<file path="src/rtl/lb_timing_gen.sv">
// Line-buffer video timing generator: sync/back-porch/active/front-porch sequencing in H and V.
// Define LB_TG_CFG_CHK_EN to add o_cfg_err and reject zero hsw/hact/vsw/vact instead of stretching them to 1.
`ifndef HOR_WIDTH
`define HOR_WIDTH 12
`endif
`ifndef VER_WIDTH
`define VER_WIDTH 11
`endif

module lb_timing_gen #(
    parameter int HOR_WIDTH = `HOR_WIDTH,
    parameter int VER_WIDTH = `VER_WIDTH
) (
    input  logic                 i_clk,
    input  logic                 i_rstn,
    input  logic                 i_en,
    input  logic [HOR_WIDTH-1:0] i_hsw,
    input  logic [HOR_WIDTH-1:0] i_hbp,
    input  logic [HOR_WIDTH-1:0] i_hact,
    input  logic [HOR_WIDTH-1:0] i_hfp,
    input  logic [VER_WIDTH-1:0] i_vsw,
    input  logic [VER_WIDTH-1:0] i_vbp,
    input  logic [VER_WIDTH-1:0] i_vact,
    input  logic [VER_WIDTH-1:0] i_vfp,
    output logic                 o_vsync,
    output logic                 o_hsync,
    output logic                 o_de,
    output logic [HOR_WIDTH-1:0] o_hpos,
    output logic [VER_WIDTH-1:0] o_vpos,
    output logic                 o_frame_start,
    output logic                 o_busy
`ifdef LB_TG_CFG_CHK_EN
   ,output logic                 o_cfg_err
`endif
);

    localparam logic [2:0] V_IDLE = 3'd0;
    localparam logic [2:0] V_SYNC = 3'd1;
    localparam logic [2:0] V_BP   = 3'd2;
    localparam logic [2:0] V_ACT  = 3'd3;
    localparam logic [2:0] V_FP   = 3'd4;

    localparam logic [1:0] H_SYNC = 2'd0;
    localparam logic [1:0] H_BP   = 2'd1;
    localparam logic [1:0] H_ACT  = 2'd2;
    localparam logic [1:0] H_FP   = 2'd3;

    localparam logic [HOR_WIDTH-1:0] H_ONE = HOR_WIDTH'(1);
    localparam logic [VER_WIDTH-1:0] V_ONE = VER_WIDTH'(1);

    // Mandatory phases: without the checker a zero length runs as one unit.
    function automatic logic [HOR_WIDTH-1:0] h_len(input logic [HOR_WIDTH-1:0] x);
`ifdef LB_TG_CFG_CHK_EN
        return x;
`else
        return (x == '0) ? H_ONE : x;
`endif
    endfunction

    function automatic logic [VER_WIDTH-1:0] v_len(input logic [VER_WIDTH-1:0] x);
`ifdef LB_TG_CFG_CHK_EN
        return x;
`else
        return (x == '0) ? V_ONE : x;
`endif
    endfunction

    logic [2:0]           v_state, v_nxt;
    logic [1:0]           h_state, h_nxt;
    logic [HOR_WIDTH-1:0] h_cnt, h_cnt_nxt;
    logic [VER_WIDTH-1:0] v_cnt, v_cnt_nxt;
    logic                 arm, arm_nxt;
    logic                 latch, start;
    logic                 line_end, last_line, frame_end;
    logic [HOR_WIDTH-1:0] start_hsw;
    logic [VER_WIDTH-1:0] start_vsw;
    logic                 sh_ok, in_ok;
    logic                 run_nxt, de_nxt;

    logic [HOR_WIDTH-1:0] sh_hsw, sh_hbp, sh_hact, sh_hfp;
    logic [VER_WIDTH-1:0] sh_vsw, sh_vbp, sh_vact, sh_vfp;

`ifdef LB_TG_CFG_CHK_EN
    assign sh_ok = (sh_hsw != '0) && (sh_hact != '0) && (sh_vsw != '0) && (sh_vact != '0);
    assign in_ok = (i_hsw != '0) && (i_hact != '0) && (i_vsw != '0) && (i_vact != '0);
`else
    assign sh_ok = 1'b1;
    assign in_ok = 1'b1;
`endif

    // Counters hold the remaining clocks/lines of the current phase minus one.
    always_comb begin
        v_nxt     = v_state;
        h_nxt     = h_state;
        h_cnt_nxt = h_cnt;
        v_cnt_nxt = v_cnt;
        arm_nxt   = 1'b0;
        latch     = 1'b0;
        start     = 1'b0;
        start_hsw = sh_hsw;
        start_vsw = sh_vsw;
        line_end  = ((h_state == H_FP) || ((h_state == H_ACT) && (sh_hfp == '0))) && (h_cnt == '0);
        last_line = ((v_state == V_FP) || ((v_state == V_ACT) && (sh_vfp == '0))) && (v_cnt == '0);
        frame_end = (v_state != V_IDLE) && line_end && last_line;

        if (v_state == V_IDLE) begin
            if (arm) begin
                start = sh_ok;
            end else if (i_en) begin
                latch   = 1'b1;
                arm_nxt = 1'b1;
            end
        end else begin
            if (h_cnt != '0) begin
                h_cnt_nxt = h_cnt - H_ONE;
            end else begin
                case (h_state)
                    H_SYNC: begin
                        if (sh_hbp != '0) begin
                            h_nxt     = H_BP;
                            h_cnt_nxt = sh_hbp - H_ONE;
                        end else begin
                            h_nxt     = H_ACT;
                            h_cnt_nxt = sh_hact - H_ONE;
                        end
                    end
                    H_BP: begin
                        h_nxt     = H_ACT;
                        h_cnt_nxt = sh_hact - H_ONE;
                    end
                    H_ACT: begin
                        if (sh_hfp != '0) begin
                            h_nxt     = H_FP;
                            h_cnt_nxt = sh_hfp - H_ONE;
                        end else begin
                            h_nxt     = H_SYNC;
                            h_cnt_nxt = sh_hsw - H_ONE;
                        end
                    end
                    default: begin
                        h_nxt     = H_SYNC;
                        h_cnt_nxt = sh_hsw - H_ONE;
                    end
                endcase
            end

            if (line_end) begin
                if (v_cnt != '0) begin
                    v_cnt_nxt = v_cnt - V_ONE;
                end else begin
                    case (v_state)
                        V_SYNC: begin
                            if (sh_vbp != '0) begin
                                v_nxt     = V_BP;
                                v_cnt_nxt = sh_vbp - V_ONE;
                            end else begin
                                v_nxt     = V_ACT;
                                v_cnt_nxt = sh_vact - V_ONE;
                            end
                        end
                        V_BP: begin
                            v_nxt     = V_ACT;
                            v_cnt_nxt = sh_vact - V_ONE;
                        end
                        V_ACT: begin
                            if (sh_vfp != '0) begin
                                v_nxt     = V_FP;
                                v_cnt_nxt = sh_vfp - V_ONE;
                            end
                        end
                        default: v_nxt = V_IDLE;
                    endcase
                end
            end

            // Back-to-back frames load the first phase straight from the inputs being latched.
            if (frame_end) begin
                v_nxt = V_IDLE;
                if (i_en) begin
                    latch     = 1'b1;
                    start     = in_ok;
                    start_hsw = h_len(i_hsw);
                    start_vsw = v_len(i_vsw);
                end
            end
        end

        if (start) begin
            v_nxt     = V_SYNC;
            h_nxt     = H_SYNC;
            h_cnt_nxt = start_hsw - H_ONE;
            v_cnt_nxt = start_vsw - V_ONE;
        end
    end

    assign run_nxt = (v_nxt != V_IDLE);
    assign de_nxt  = (v_nxt == V_ACT) && (h_nxt == H_ACT);

    always_ff @(posedge i_clk or negedge i_rstn) begin
        if (!i_rstn) begin
            v_state <= V_IDLE;
            h_state <= H_SYNC;
            h_cnt   <= '0;
            v_cnt   <= '0;
            arm     <= 1'b0;
            sh_hsw  <= '0;
            sh_hbp  <= '0;
            sh_hact <= '0;
            sh_hfp  <= '0;
            sh_vsw  <= '0;
            sh_vbp  <= '0;
            sh_vact <= '0;
            sh_vfp  <= '0;
        end else begin
            v_state <= v_nxt;
            h_state <= h_nxt;
            h_cnt   <= h_cnt_nxt;
            v_cnt   <= v_cnt_nxt;
            arm     <= arm_nxt;
            if (latch) begin
                sh_hsw  <= h_len(i_hsw);
                sh_hbp  <= i_hbp;
                sh_hact <= h_len(i_hact);
                sh_hfp  <= i_hfp;
                sh_vsw  <= v_len(i_vsw);
                sh_vbp  <= i_vbp;
                sh_vact <= v_len(i_vact);
                sh_vfp  <= i_vfp;
            end
        end
    end

    always_ff @(posedge i_clk or negedge i_rstn) begin
        if (!i_rstn) begin
            o_vsync       <= 1'b0;
            o_hsync       <= 1'b0;
            o_de          <= 1'b0;
            o_hpos        <= '0;
            o_vpos        <= '0;
            o_frame_start <= 1'b0;
            o_busy        <= 1'b0;
        end else begin
            o_vsync       <= (v_nxt == V_SYNC);
            o_hsync       <= run_nxt && (h_nxt == H_SYNC);
            o_de          <= de_nxt;
            o_hpos        <= (de_nxt && o_de) ? o_hpos + H_ONE : '0;
            o_frame_start <= start;
            o_busy        <= run_nxt;
            if ((v_nxt == V_ACT) && (v_state == V_ACT))
                o_vpos <= line_end ? o_vpos + V_ONE : o_vpos;
            else
                o_vpos <= '0;
        end
    end

`ifdef LB_TG_CFG_CHK_EN
    logic cfg_rej;
    logic cfg_err;

    assign cfg_rej = ((v_state == V_IDLE) && arm && !sh_ok) || (frame_end && i_en && !in_ok);

    always_ff @(posedge i_clk or negedge i_rstn) begin
        if (!i_rstn)
            cfg_err <= 1'b0;
        else if (start)
            cfg_err <= 1'b0;
        else if (cfg_rej)
            cfg_err <= 1'b1;
    end

    assign o_cfg_err = cfg_err;
`endif

endmodule

</file>
<file path="config.mk">
export PLATFORM = asap7
export DESIGN_NAME = lb_timing_gen
export DESIGN_NICKNAME = d
export VERILOG_FILES = /design/src/rtl/lb_timing_gen.sv
export SDC_FILE = /design/constraint.sdc
export NUM_CORES = 1
export LEC_CHECK = 0
export ABC_CLOCK_PERIOD_IN_PS = 510
export BUFFER_PORTS_ARGS = -buffer_cell BUFx2_ASAP7_75t_R
export CORE_MARGIN = 2
export CORE_UTILIZATION = 45
export CORNER = TC
export DETAILED_ROUTE_END_ITERATION = 8
export HOLD_SLACK_MARGIN = 2.0
export PLACE_DENSITY = 0.63
export SYNTH_ARGS = -nofsm -noshare
export SYNTH_HDL_FRONTEND = slang
export SYNTH_SLANG_ARGS = --single-unit
</file>
<file path="constraint.sdc">
# times in ps, capacitances in fF
create_clock -name i_clk -period 510 [get_ports i_clk]
set_input_delay 51 -clock i_clk [delete_from_list [all_inputs] [get_ports i_clk]]
set_output_delay 51 -clock i_clk [all_outputs]
set_load 2 [all_outputs]
</file>
==> impl_metrics.json, run 1 <==
{
  "fin_crit_sh_pct": 95.4,
  "synth_xor_area_share_pct": 9.11,
  "path_common_cell": "AND5x2",
  "switchingPower_w": 0.000178,
  "combPwrFrac_pct": 9.7,
  "max_freq_mhz": 2060,
  "syn_area_per_cell_sq_um": 0.139,
  "critPathSlowestCell": "DFFASRHQNx1",
  "slew_headroom_pct": 47.1,
  "drc": 0,
  "cts.clk_slew.worst_paths_ps": 16,
  "endpoint_kind": "register",
  "crit_family": "simple AND/OR/NAND/NOR gates",
  "max_stage_delay_ps": 77,
  "cts_max_level": 4,
  "cp-start-kind": "register",
  "worstSetupPathType": "register to register",
  "gp_congestion": 0.598,
  "ys_top_cells_by_area": "DFFASRHQNx1, XNOR2x2, AO21x1",
  "ctsRootBufferMaster": "BUFx4",
  "firstDrtPassIters": 4,
  "worstPathRequired_ps": 575,
  "start_util_pct": 46.3,
  "fin_setup_tns_ps": 0,
  "die_area_sq_um": 494,
  "vias_per_cell": 7.30,
  "seq_area_frac_synth_pct": 37.7,
  "wl_per_cell_um": 2.28,
  "hold_viol": 0,
  "synth_warnings": 1,
  "cts_buffers": 17,
  "synthCells": 1079,
  "grt_setup_unrepaired": "no",
  "die_width_um": 22.2,
  "max-cap-violations": 0,
  "layout-area-overhead-vs-synth_pct": 23.4,
  "synth_comb_area_leader": "simple AND/OR/NAND/NOR gates",
  "ir_worst_vdd_v": 0.00218,
  "worst-path-buf-inv": 1,
  "synthAdderAreaFrac_pct": 0,
  "rows": 66,
  "clockBufferDepth": 2,
  "slew_violations": 0,
  "grtUsageTotal_pct": 9.04,
  "r2r_setup_slack_ps": 24,
  "clk_latency_ps": 88,
  "cts_setup_buffers": 0,
  "fp.dieH_um": 22.2,
  "yosysTopAreaCell": "DFFASRHQNx1",
  "post-place-ws_ps": 28.7,
  "io_pins": 123,
  "status": "finished, final reports clean",
  "overflow": 0,
  "min_path_type": "input port to asynchronous set/reset pin",
  "yosys.area_share.simple_pct": 27.3,
  "synth_top_area_share_pct": 37.7,
  "power_leakage_nw": 167,
  "setup_viol": 0,
  "skew_ps": 6.67,
  "grt_max_degree": 65,
  "cts.sinks": 149,
  "power_density_nw_per_um2": 3510,
  "cp_max_fo": 16,
  "seq_power_share_pct": 40.7,
  "crit_chain": "AND5x2 > AND5x2 > NAND2x2 > OR3x2 > AND2x4 > INVx3 > AO21x2 > AND5x2 > AND3x2",
  "cts_resized": 0,
  "arrival_ps": 552,
  "min_period_ps": 486,
  "fill_cells": 1801,
  "synth_ff_type": "DFFASRHQNx1",
  "initialDrtViolationCount": 379,
  "grt_pass1_vias": 10527,
  "fin_ws_ps": 23.7,
  "worst_slew_pin_slew_ps": 169,
  "ys_async_sr_fraction_pct": 100,
  "core_area_sq_um": 323,
  "netlist_area_sq_um": 150,
  "power_frac_clock_pct": 49.6,
  "drive_gt1_share_pct": 39.3,
  "cts_tree": "built",
  "ys_seq_elements": 149,
  "p_sw_share_pct": 27.4,
  "synth_cell_types": 45,
  "grt_pass1_wl_mm": 5.79,
  "p_int_w": 0.000470,
  "nets": 1602,
  "antenna_cells": 0,
  "place_hpwl_mm": 2.89,
  "via_count": 12049,
  "synth-compound-area-share_pct": 20.8,
  "port_buffers": 122,
  "drt.antenna.violating_nets": 0,
  "wirelength_mm": 3.77
}
==> sequential cells by signal, indices dropped and copies added (netlist names), 12 cells and up <==
name and cells:
sh_hsw 12, sh_hact 12, o_hpos 12, h_cnt 12
sh_hbp 12, sh_hfp 12
==> through the flow <==
stage / util, % / total power (W) / cell area [sq um] / std cells / hold slack (ps)
floorplan: - / 0.000287 / 156 / 1227 / 29.8
global placement: 51.9 / 0.000312 / 168 / 1455 / 67.8
detailed placement: 51.9 / 0.000312 / 168 / 1455 / 68.0
CTS: 57.1 / 0.000652 / 184 / 1648 / 2.56
global route: 57.1 / 0.000667 / 185 / 1651 / 2.47
finish: 57.1 / 0.000648 / 185 / 1651 / 6.92
==> synth_stat cells, types with 23 or more instances <==
| cell type | count |
|---|---|
| OR3x1 | 30 |
| AO21x1 | 127 |
| NOR2x1 | 107 |
| OR2x2 | 23 |
| DFFASRHQNx1 | 149 |
| AND4x1 | 29 |
| XNOR2x2 | 70 |
| OR4x1 | 25 |
| INVx1 | 72 |
| AO221x1 | 26 |
| OA21x2 | 40 |
| NAND2x1 | 52 |
| BUFx2 | 44 |
| AND2x2 | 54 |
| AND3x1 | 71 |
| AOI21x1 | 25 |
==> path summary, 6_finish.rpt <==
path / start / cells after the start / end
worst max register to register: v_cnt[2] / 9 / o_hpos[4]
max in group asynchronous: i_rstn / 3 / sh_hfp[0]
worst min register to register: sh_vsw[0] / 1 / sh_vsw[0]
min in group i_clk: i_hsw[2] / 3 / sh_hsw[2]
worst max-delay path: v_cnt[2] / 9 / o_hpos[4]
worst min-delay path: i_rstn / 2 / sh_hbp[6]
==> timing repair <==
action	CTS	global route
hold buffers	162	3
hold endpoints to repair	151	3
endpoints found under the setup margin	0	0
==> power groups by stage <==
stage          Combinational [W]  Sequential, W  Clock (W)
3_5_place_dp           0.0000412       0.000270          0
3_3_place_gp           0.0000411       0.000270          0
5_1_grt                0.0000665       0.000264   0.000337
2_1_floorplan          0.0000181       0.000269          0
6_report               0.0000628       0.000264   0.000321
4_1_cts                0.0000618       0.000264   0.000326
==> kinds of logic after synthesis <==
group / count (synthesis)
flops: 149
xor+xnor: 85
simple gates: 432
compound gates: 285
other cells: 1
buf+inv: 127
==> per-layer routing <==
layer / wire length (um) / track usage [%] / up-vias
M1: - / - / 4525
M2: 1510 / 22.4 / 6655
M3: 1740 / 16.8 / 774
M4: 421 / 2.85 / 95
M5: 98 / 2.16 / 0
M6: 0 / 0 / 0
M7: 0 / 0 / -
==> cell usage in the layout (no fill, tap or decap), drive strengths merged, types with 26 or more instances in the layout <==
master	count
NOR2	107
XNOR2	70
OA21	40
DFFASRHQN	149
AO21	128
OR3	31
BUF	336
NAND2	54
AND2	55
AND3	74
TIEHI	149
AND4	30
AO221	26
INV	83
==> area by class of cell <==
cell class	count	area, sq um	area share, %
multi-input combinational	802	85.7	46.4
sequential	149	56.5	30.6
timing repair buffer	314	23.8	12.9
tie	149	6.52	3.53
clock buffer	22	4.20	2.27
tap	132	3.85	2.08
inverter	74	3.28	1.78
clock inverter	9	0.831	0.450
(Power assumes the default switching activity.)
==> run 2: changes to the inputs <==
--- a/config.mk
+++ b/config.mk
@@ -12,6 +12,7 @@
 export CORNER = TC
 export DETAILED_ROUTE_END_ITERATION = 8
 export HOLD_SLACK_MARGIN = 2.0
+export MAX_ROUTING_LAYER = M5
 export PLACE_DENSITY = 0.63
 export SYNTH_ARGS = -nofsm -noshare
 export SYNTH_HDL_FRONTEND = slang
==> run 2 against run 1 <==
Utilization grew 0.13 points. First-iteration DRC count shrank 18%. Clock skew grew 0.66 ps. Sequential power is essentially flat. Final area grew 0.22%. Total power grew 0.35%. Wire length grew 0.98%. Via count shrank 0.19%. Combinational power grew 1%. Maximum frequency shrank 2.0%.
==> impl_metrics.json, run 2 (same netlist as run 1, synthesis figures left out) <==
{
  "start_util_pct": 46.3,
  "fin_crit_sh_pct": 97.3,
  "cp_max_fo": 16,
  "io_pins": 123,
  "overflow": 0,
  "regToRegEndpoint": "o_hpos[8]",
  "place_hpwl_mm": 2.86,
  "die_area_sq_um": 494,
  "hold_depth": 3,
  "worst_slew_pin_slew_ps": 201,
  "critPathSlowestCell": "DFFASRHQNx1",
  "place_inst": 1452,
  "cp.depth": 9,
  "grt_max_degree": 80,
  "combPwrFrac_pct": 9.8,
  "hold_start": "i_vsw[9]",
  "worstPathRequired_ps": 577,
  "setup_viol": 0,
  "crit_family": "simple AND/OR/NAND/NOR gates",
  "grt_setup_unrepaired": "no",
  "port_buffers": 122,
  "totalPowerFinal_w": 0.000650,
  "status": "finished, final reports clean",
  "power_leakage_nw": 166,
  "arrival_ps": 563,
  "drt.antenna.violating_nets": 0,
  "gp_congestion": 0.651,
  "antenna_cells": 0,
  "crit_chain": "AND5x2 > AND5x2 > NAND2x2 > OR3x2 > AND2x4 > INVx3 > AO21x2 > AND5x2 > AND3x2",
  "core_area_sq_um": 323,
  "path_common_cell": "AND5x2",
  "slew_violations": 0,
  "clk_latency_ps": 89,
  "fin_cells": 1653,
  "power_density_nw_per_um2": 3510,
  "skew_ps": 7.33,
  "rr_startpoint": "v_cnt[2]",
  "nets": 1603,
  "layout_common_cells": "BUFx2, DFFASRHQNx1, TIEHIx1, AO21x1, NOR2x1",
  "cts_buffers": 17,
  "grt_pass1_wl_mm": 5.87,
  "power_frac_clock_pct": 49.7,
  "seq_power_share_pct": 40.5,
  "initialDrtViolationCount": 310,
  "min_path_type": "input port to register",
  "p_sw_share_pct": 30.0,
  "worst-path-buf-inv": 1,
  "max-cap-violations": 0,
  "fin_setup_tns_ps": 0,
  "via_count": 12026,
  "r2r_setup_slack_ps": 14,
  "wirelength_mm": 3.81,
  "clockBufferDepth": 2,
  "ctsRootBufferMaster": "BUFx4",
  "die_width_um": 22.2,
  "firstDrtPassIters": 4,
  "grt_pass1_vias": 10744,
  "cp-start-kind": "register",
  "switchingPower_w": 0.000195,
  "cts_tree": "built",
  "ir_worst_vdd_v": 0.00215,
  "whs_endpoint": "sh_vsw[9]",
  "layout_commonest_cell": "BUFx2",
  "slew_headroom_pct": 37.1,
  "fp.dieH_um": 22.2,
  "vias_per_cell": 7.28,
  "max_stage_delay_ps": 79,
  "cts.sinks": 149,
  "cts.clk_slew.worst_paths_ps": 19,
  "worstSetupPathType": "register to register",
  "endpoint_kind": "register",
  "reg2reg_depth": 9,
  "min_period_ps": 496,
  "wl_per_cell_um": 2.30,
  "layout-area-overhead-vs-synth_pct": 23.7,
  "cts_max_level": 4,
  "drc": 0,
  "hold_viol": 0,
  "grtUsageTotal_pct": 11.9,
  "drive_gt1_share_pct": 39.4,
  "rows": 66,
  "max_freq_mhz": 2020,
  "p_int_w": 0.000455,
  "cts_setup_buffers": 0
}
[run 2: changes by cell type in the layout (fill, tap and decap cells not counted), sizes merged]
cell	previous run	this run
INV	83	85
CKINVDC	0	3
BUF	336	333
[run 2: final cells by class]
class	count	area [sq um]
Clock buffer	18	3.57
Clock inverter	14	2.06
Fill cell	1758	138
Inverter	74	3.28
Multi-Input combinational cell	802	85.7
Sequential cell	149	56.5
Tap cell	132	3.85
Tie cell	149	6.52
Timing Repair Buffer	315	23.6
[run 2: repair_timing]
| item | in CTS | in global routing |
|---|---|---|
| hold buffers | 167 | 2 |
| gates resized for setup | 0 | 1 |
| endpoints found under the hold margin | 136 | 2 |
| endpoints found under the setup margin | 0 | 10 |
[run 2: tightest hold or removal path, delay by kind of cell]
family	cells	cell delay (ps)
buffers and inverters	2	36
AOI/OAI and AO/OA	1	22
[run 2: power groups by stage]
stage               logic [W]  registers, W  clock network (W)
floorplan           0.0000181      0.000269                  0
global placement    0.0000411      0.000270                  0
detailed placement  0.0000412      0.000270                  0
CTS                 0.0000626      0.000264           0.000326
global route        0.0000671      0.000263           0.000338
finish              0.0000635      0.000264           0.000323
[run 2: metal layers]
metal | global-route usage [%] | vias up | share of wire (%) | wire length (um)
M1 | - | 4528 | - | -
M7 | - | - | 0 | 0
M6 | - | 0 | 0 | 0
M4 | 2.67 | 86 | 9.7 | 368
M2 | 22.5 | 6698 | 41 | 1560
M5 | 2.44 | 0 | 3.0 | 115
M3 | 17.0 | 714 | 46 | 1770
[run 2: worst max-delay path by stage]
stage / to / start
floorplan: h_cnt[11] / sh_vfp[0]
global placement: o_hpos[8] / v_cnt[2]
detailed placement: o_hpos[8] / v_cnt[2]
CTS: o_hpos[8] / v_cnt[2]
global route: o_hpos[4] / v_cnt[2]
finish: o_hpos[8] / v_cnt[2]
[run 2: stage by stage]
stage	setup WS, ps	cell area (sq um)	hold slack (ps)	utilization, %
6_report	13.8	185	6.74	57.3
3_5_place_dp	25.3	167	67.4	51.7
5_1_grt	1.97	185	2.22	57.3
4_1_cts	18.2	185	2.43	57.2
2_1_floorplan	75.1	156	29.8	-
3_3_place_gp	30.6	167	67.4	51.7
==> run 3: changes to the inputs <==
--- a/config.mk
+++ b/config.mk
@@ -5,15 +5,18 @@
 export SDC_FILE = /design/constraint.sdc
 export NUM_CORES = 1
 export LEC_CHECK = 0
+export ABC_AREA = 1
 export ABC_CLOCK_PERIOD_IN_PS = 510
 export BUFFER_PORTS_ARGS = -buffer_cell BUFx2_ASAP7_75t_R
+export CELL_PAD_IN_SITES_DETAIL_PLACEMENT = 2
+export CELL_PAD_IN_SITES_GLOBAL_PLACEMENT = 2
 export CORE_MARGIN = 2
-export CORE_UTILIZATION = 45
+export CORE_UTILIZATION = 40
 export CORNER = TC
 export DETAILED_ROUTE_END_ITERATION = 8
 export HOLD_SLACK_MARGIN = 2.0
 export MAX_ROUTING_LAYER = M5
-export PLACE_DENSITY = 0.63
+export PLACE_DENSITY = 0.8
 export SYNTH_ARGS = -nofsm -noshare
 export SYNTH_HDL_FRONTEND = slang
 export SYNTH_SLANG_ARGS = --single-unit
==> run 3 against run 2 <==
Area after synthesis up 7.0%. Clock power up 6.5%. Non-clock buffer count up 23. Register-to-register slack better by 8 ps. Critical path type unchanged. Largest power group unchanged. Highest routed layer unchanged.
==> impl_metrics.json, run 3 <==
{
  "status": "finished, final reports clean",
  "vias_per_cell": 6.77,
  "p_sw_share_pct": 25.4,
  "fill_cells": 2775,
  "synth_cell_types": 39,
  "ctsRootBufferMaster": "BUFx4",
  "p_int_w": 0.000508,
  "synth_top_area_share_pct": 35.3,
  "synth_warnings": 1,
  "place_hpwl_mm": 3.18,
  "critPathSlowestCell": "DFFASRHQNx1",
  "hold_viol": 0,
  "drc": 0,
  "cp_max_fo": 11,
  "clockBufferDepth": 2,
  "synthCells": 1220,
  "start_util_pct": 40.8,
  "layout_common_cells": "BUFx2, NOR2x1, AO21x1, DFFASRHQNx1, TIEHIx1",
  "min_period_ps": 489,
  "min_path_type": "input port to register",
  "rows": 73,
  "worstSetupPathType": "register to register",
  "combPwrFrac_pct": 9.8,
  "overflow": 0,
  "cts.sinks": 149,
  "grt_setup_unrepaired": "no",
  "gp_congestion": 0.642,
  "netlist_area_sq_um": 160,
  "initialDrtViolationCount": 309,
  "wl_m4_um": 312,
  "finalInstanceArea_sq_um": 199,
  "seq_area_frac_synth_pct": 35.3,
  "grt_max_degree": 89,
  "die_area_sq_um": 576,
  "ys_top_cells_by_area": "DFFASRHQNx1, NOR2x1, AO21x1",
  "drt.antenna.violating_nets": 0,
  "yosysTopAreaCell": "DFFASRHQNx1",
  "crit_chain": "NAND2x2 > NOR2x2 > NAND2x1 > NOR2x1 > NAND3x1 > NOR2x2 > NAND2x2 > BUFx4f > OAI21x1 > NAND2x1 > NAND2x1 > NOR2x2 > NAND2x1 > NOR3x1 > OAI21x1 > AOI21x1",
  "power_leakage_nw": 176,
  "nets": 1776,
  "seq_power_share_pct": 39.7,
  "power_density_nw_per_um2": 3420,
  "path_common_cell": "NAND2x1",
  "slew_violations": 0,
  "cts.clk_slew.worst_paths_ps": 18,
  "port_buffers": 122,
  "layout-area-overhead-vs-synth_pct": 24.2,
  "arrival_ps": 555,
  "power_frac_clock_pct": 50.5,
  "worst_slew_pin_slew_ps": 125,
  "cts_tree": "built",
  "layout_commonest_cell": "BUFx2",
  "via_count": 12456,
  "die_width_um": 24.0,
  "wirelength_mm": 4.28,
  "firstDrtPassIters": 4,
  "grt_pass1_vias": 12142,
  "highest_layer": "M5",
  "yosysMostFrequentCell": "NOR2x1",
  "postPlaceCellArea_sq_um": 179,
  "core_area_sq_um": 393,
  "antenna_cells": 0,
  "max_stage_delay_ps": 73,
  "slew_headroom_pct": 60.9,
  "fp.dieH_um": 24.0,
  "max_freq_mhz": 2050,
  "synthTopCellsByCount": "NOR2x1, AO21x1, DFFASRHQNx1, INVx1, NAND2x1",
  "utilization_pct": 50.6,
  "dr_wl_m3_mm": 2.03,
  "drive_gt1_share_pct": 33.9,
  "wl_m2_mm": 1.82,
  "ys_seq_elements": 149,
  "cp-start-kind": "register",
  "skew_ps": 6.15,
  "grtUsageTotal_pct": 11.6,
  "syn_area_per_cell_sq_um": 0.131,
  "io_pins": 123,
  "worstPathRequired_ps": 577,
  "max-cap-violations": 0,
  "fin_crit_sh_pct": 95.8,
  "clk_latency_ps": 88,
  "cts_max_level": 4,
  "grt_pass1_wl_mm": 6.68,
  "cts_buffers": 17,
  "endpoint_kind": "register",
  "setup_viol": 0,
  "switchingPower_w": 0.000173,
  "ys_async_sr_fraction_pct": 100,
  "fin_setup_tns_ps": 0,
  "wl_per_cell_um": 2.33,
  "ir_worst_vdd_v": 0.00181,
  "synth_ff_type": "DFFASRHQNx1"
}
run 3: cell types whose count changed in the layout (fill, tap and decap cells not counted), sizes merged, moves of 20 or more:
cell and change:
AND4 -23, NOR2 +94, XOR2 +26, NAND2 +80, OAI21 +40, AND5 -20, AO21 +28, XNOR2 -50
INV +55, AOI21 +23, BUF +32, AND3 -28
run 3: critical path, delay by kind of cell, from the launching register on:
| kind | cells | cell delay [ps] |
|---|---|---|
| buffers and inverters | 1 | 39 |
| AOI/OAI and AO/OA | 3 | 46 |
| and+or+nand+nor | 12 | 302 |
| DFF | 1 | 73 |
run 3: power groups by stage:
stage	combinational [W]	sequential [W]	clock, W
6_report	0.0000667	0.000270	0.000344
3_3_place_gp	0.0000403	0.000277	0
5_1_grt	0.0000707	0.000269	0.000362
2_1_floorplan	0.0000165	0.000277	0
4_1_cts	0.0000629	0.000270	0.000349
3_5_place_dp	0.0000404	0.000277	0
run 3: cell families (layout without fill, tap and decap cells):
group | count (synthesis) | count (layout) | synth area share, %
DFF | 149 | 149 | 35.3
and+or+nand+nor | 497 | 497 | 30.8
other | 1 | 149 | 0.0273
AOI/OAI and AO/OA | 333 | 333 | 21.7
xor gates and xnor gates | 61 | 61 | 6.11
buffers and inverters | 179 | 505 | 6.11
run 3: repair_timing:
item,4_1_cts,5_1_grt
hold buffers,176,2
endpoints found under the hold margin,95,40
setup buffers,0,4
resized for setup,0,2
setup endpoints to repair,0,4
run 3: per-layer routing:
layer	global-route usage, %	vias to the layer above
M4	2.59	80
M1	-	4780
M5	2.31	0
M3	17.4	496
M2	21.2	7100
M6	-	0
M7	-	-
run 3: stage by stage:
stage / instances / setup WS, ps / hold WS, ps / total power [W]
after CTS: 1832 / 15.2 / 2.82 / 0.000682
after detailed placement: 1624 / 17.3 / 67.4 / 0.000317
after floorplan: 1368 / 68.1 / 29.8 / 0.000293
final: 1840 / 21.4 / 9.17 / 0.000680
after global placement: 1624 / 27.2 / 67.0 / 0.000317
after global routing: 1840 / 1.27 / 5.10 / 0.000702
run 3: worst paths after layout:
path                           from        end  slack, ps  cells past startpoint
max                        h_cnt[0]  h_cnt[11]         21                     16
min                        i_vsw[1]  sh_vsw[1]          9                      3
max reg2reg                h_cnt[0]  h_cnt[11]         21                     16
min reg2reg                v_cnt[3]   v_cnt[3]         67                      1
max in group asynchronous    i_rstn  o_vpos[0]        384                      5
min in group asynchronous    i_rstn  o_hpos[8]         18                      4
run 3: final cells by class:
type | instances | area (sq um) | share of cell area [%]
multi-input cells | 891 | 93.9 | 47.2
flip-flops and latches | 149 | 56.5 | 28.4
repair buffers | 338 | 26.2 | 13.2
tie cells | 149 | 6.52 | 3.28
inverters | 135 | 5.99 | 3.01
clock buffers | 27 | 5.10 | 2.57
well taps | 146 | 4.26 | 2.14
clock inverters | 5 | 0.379 | 0.191
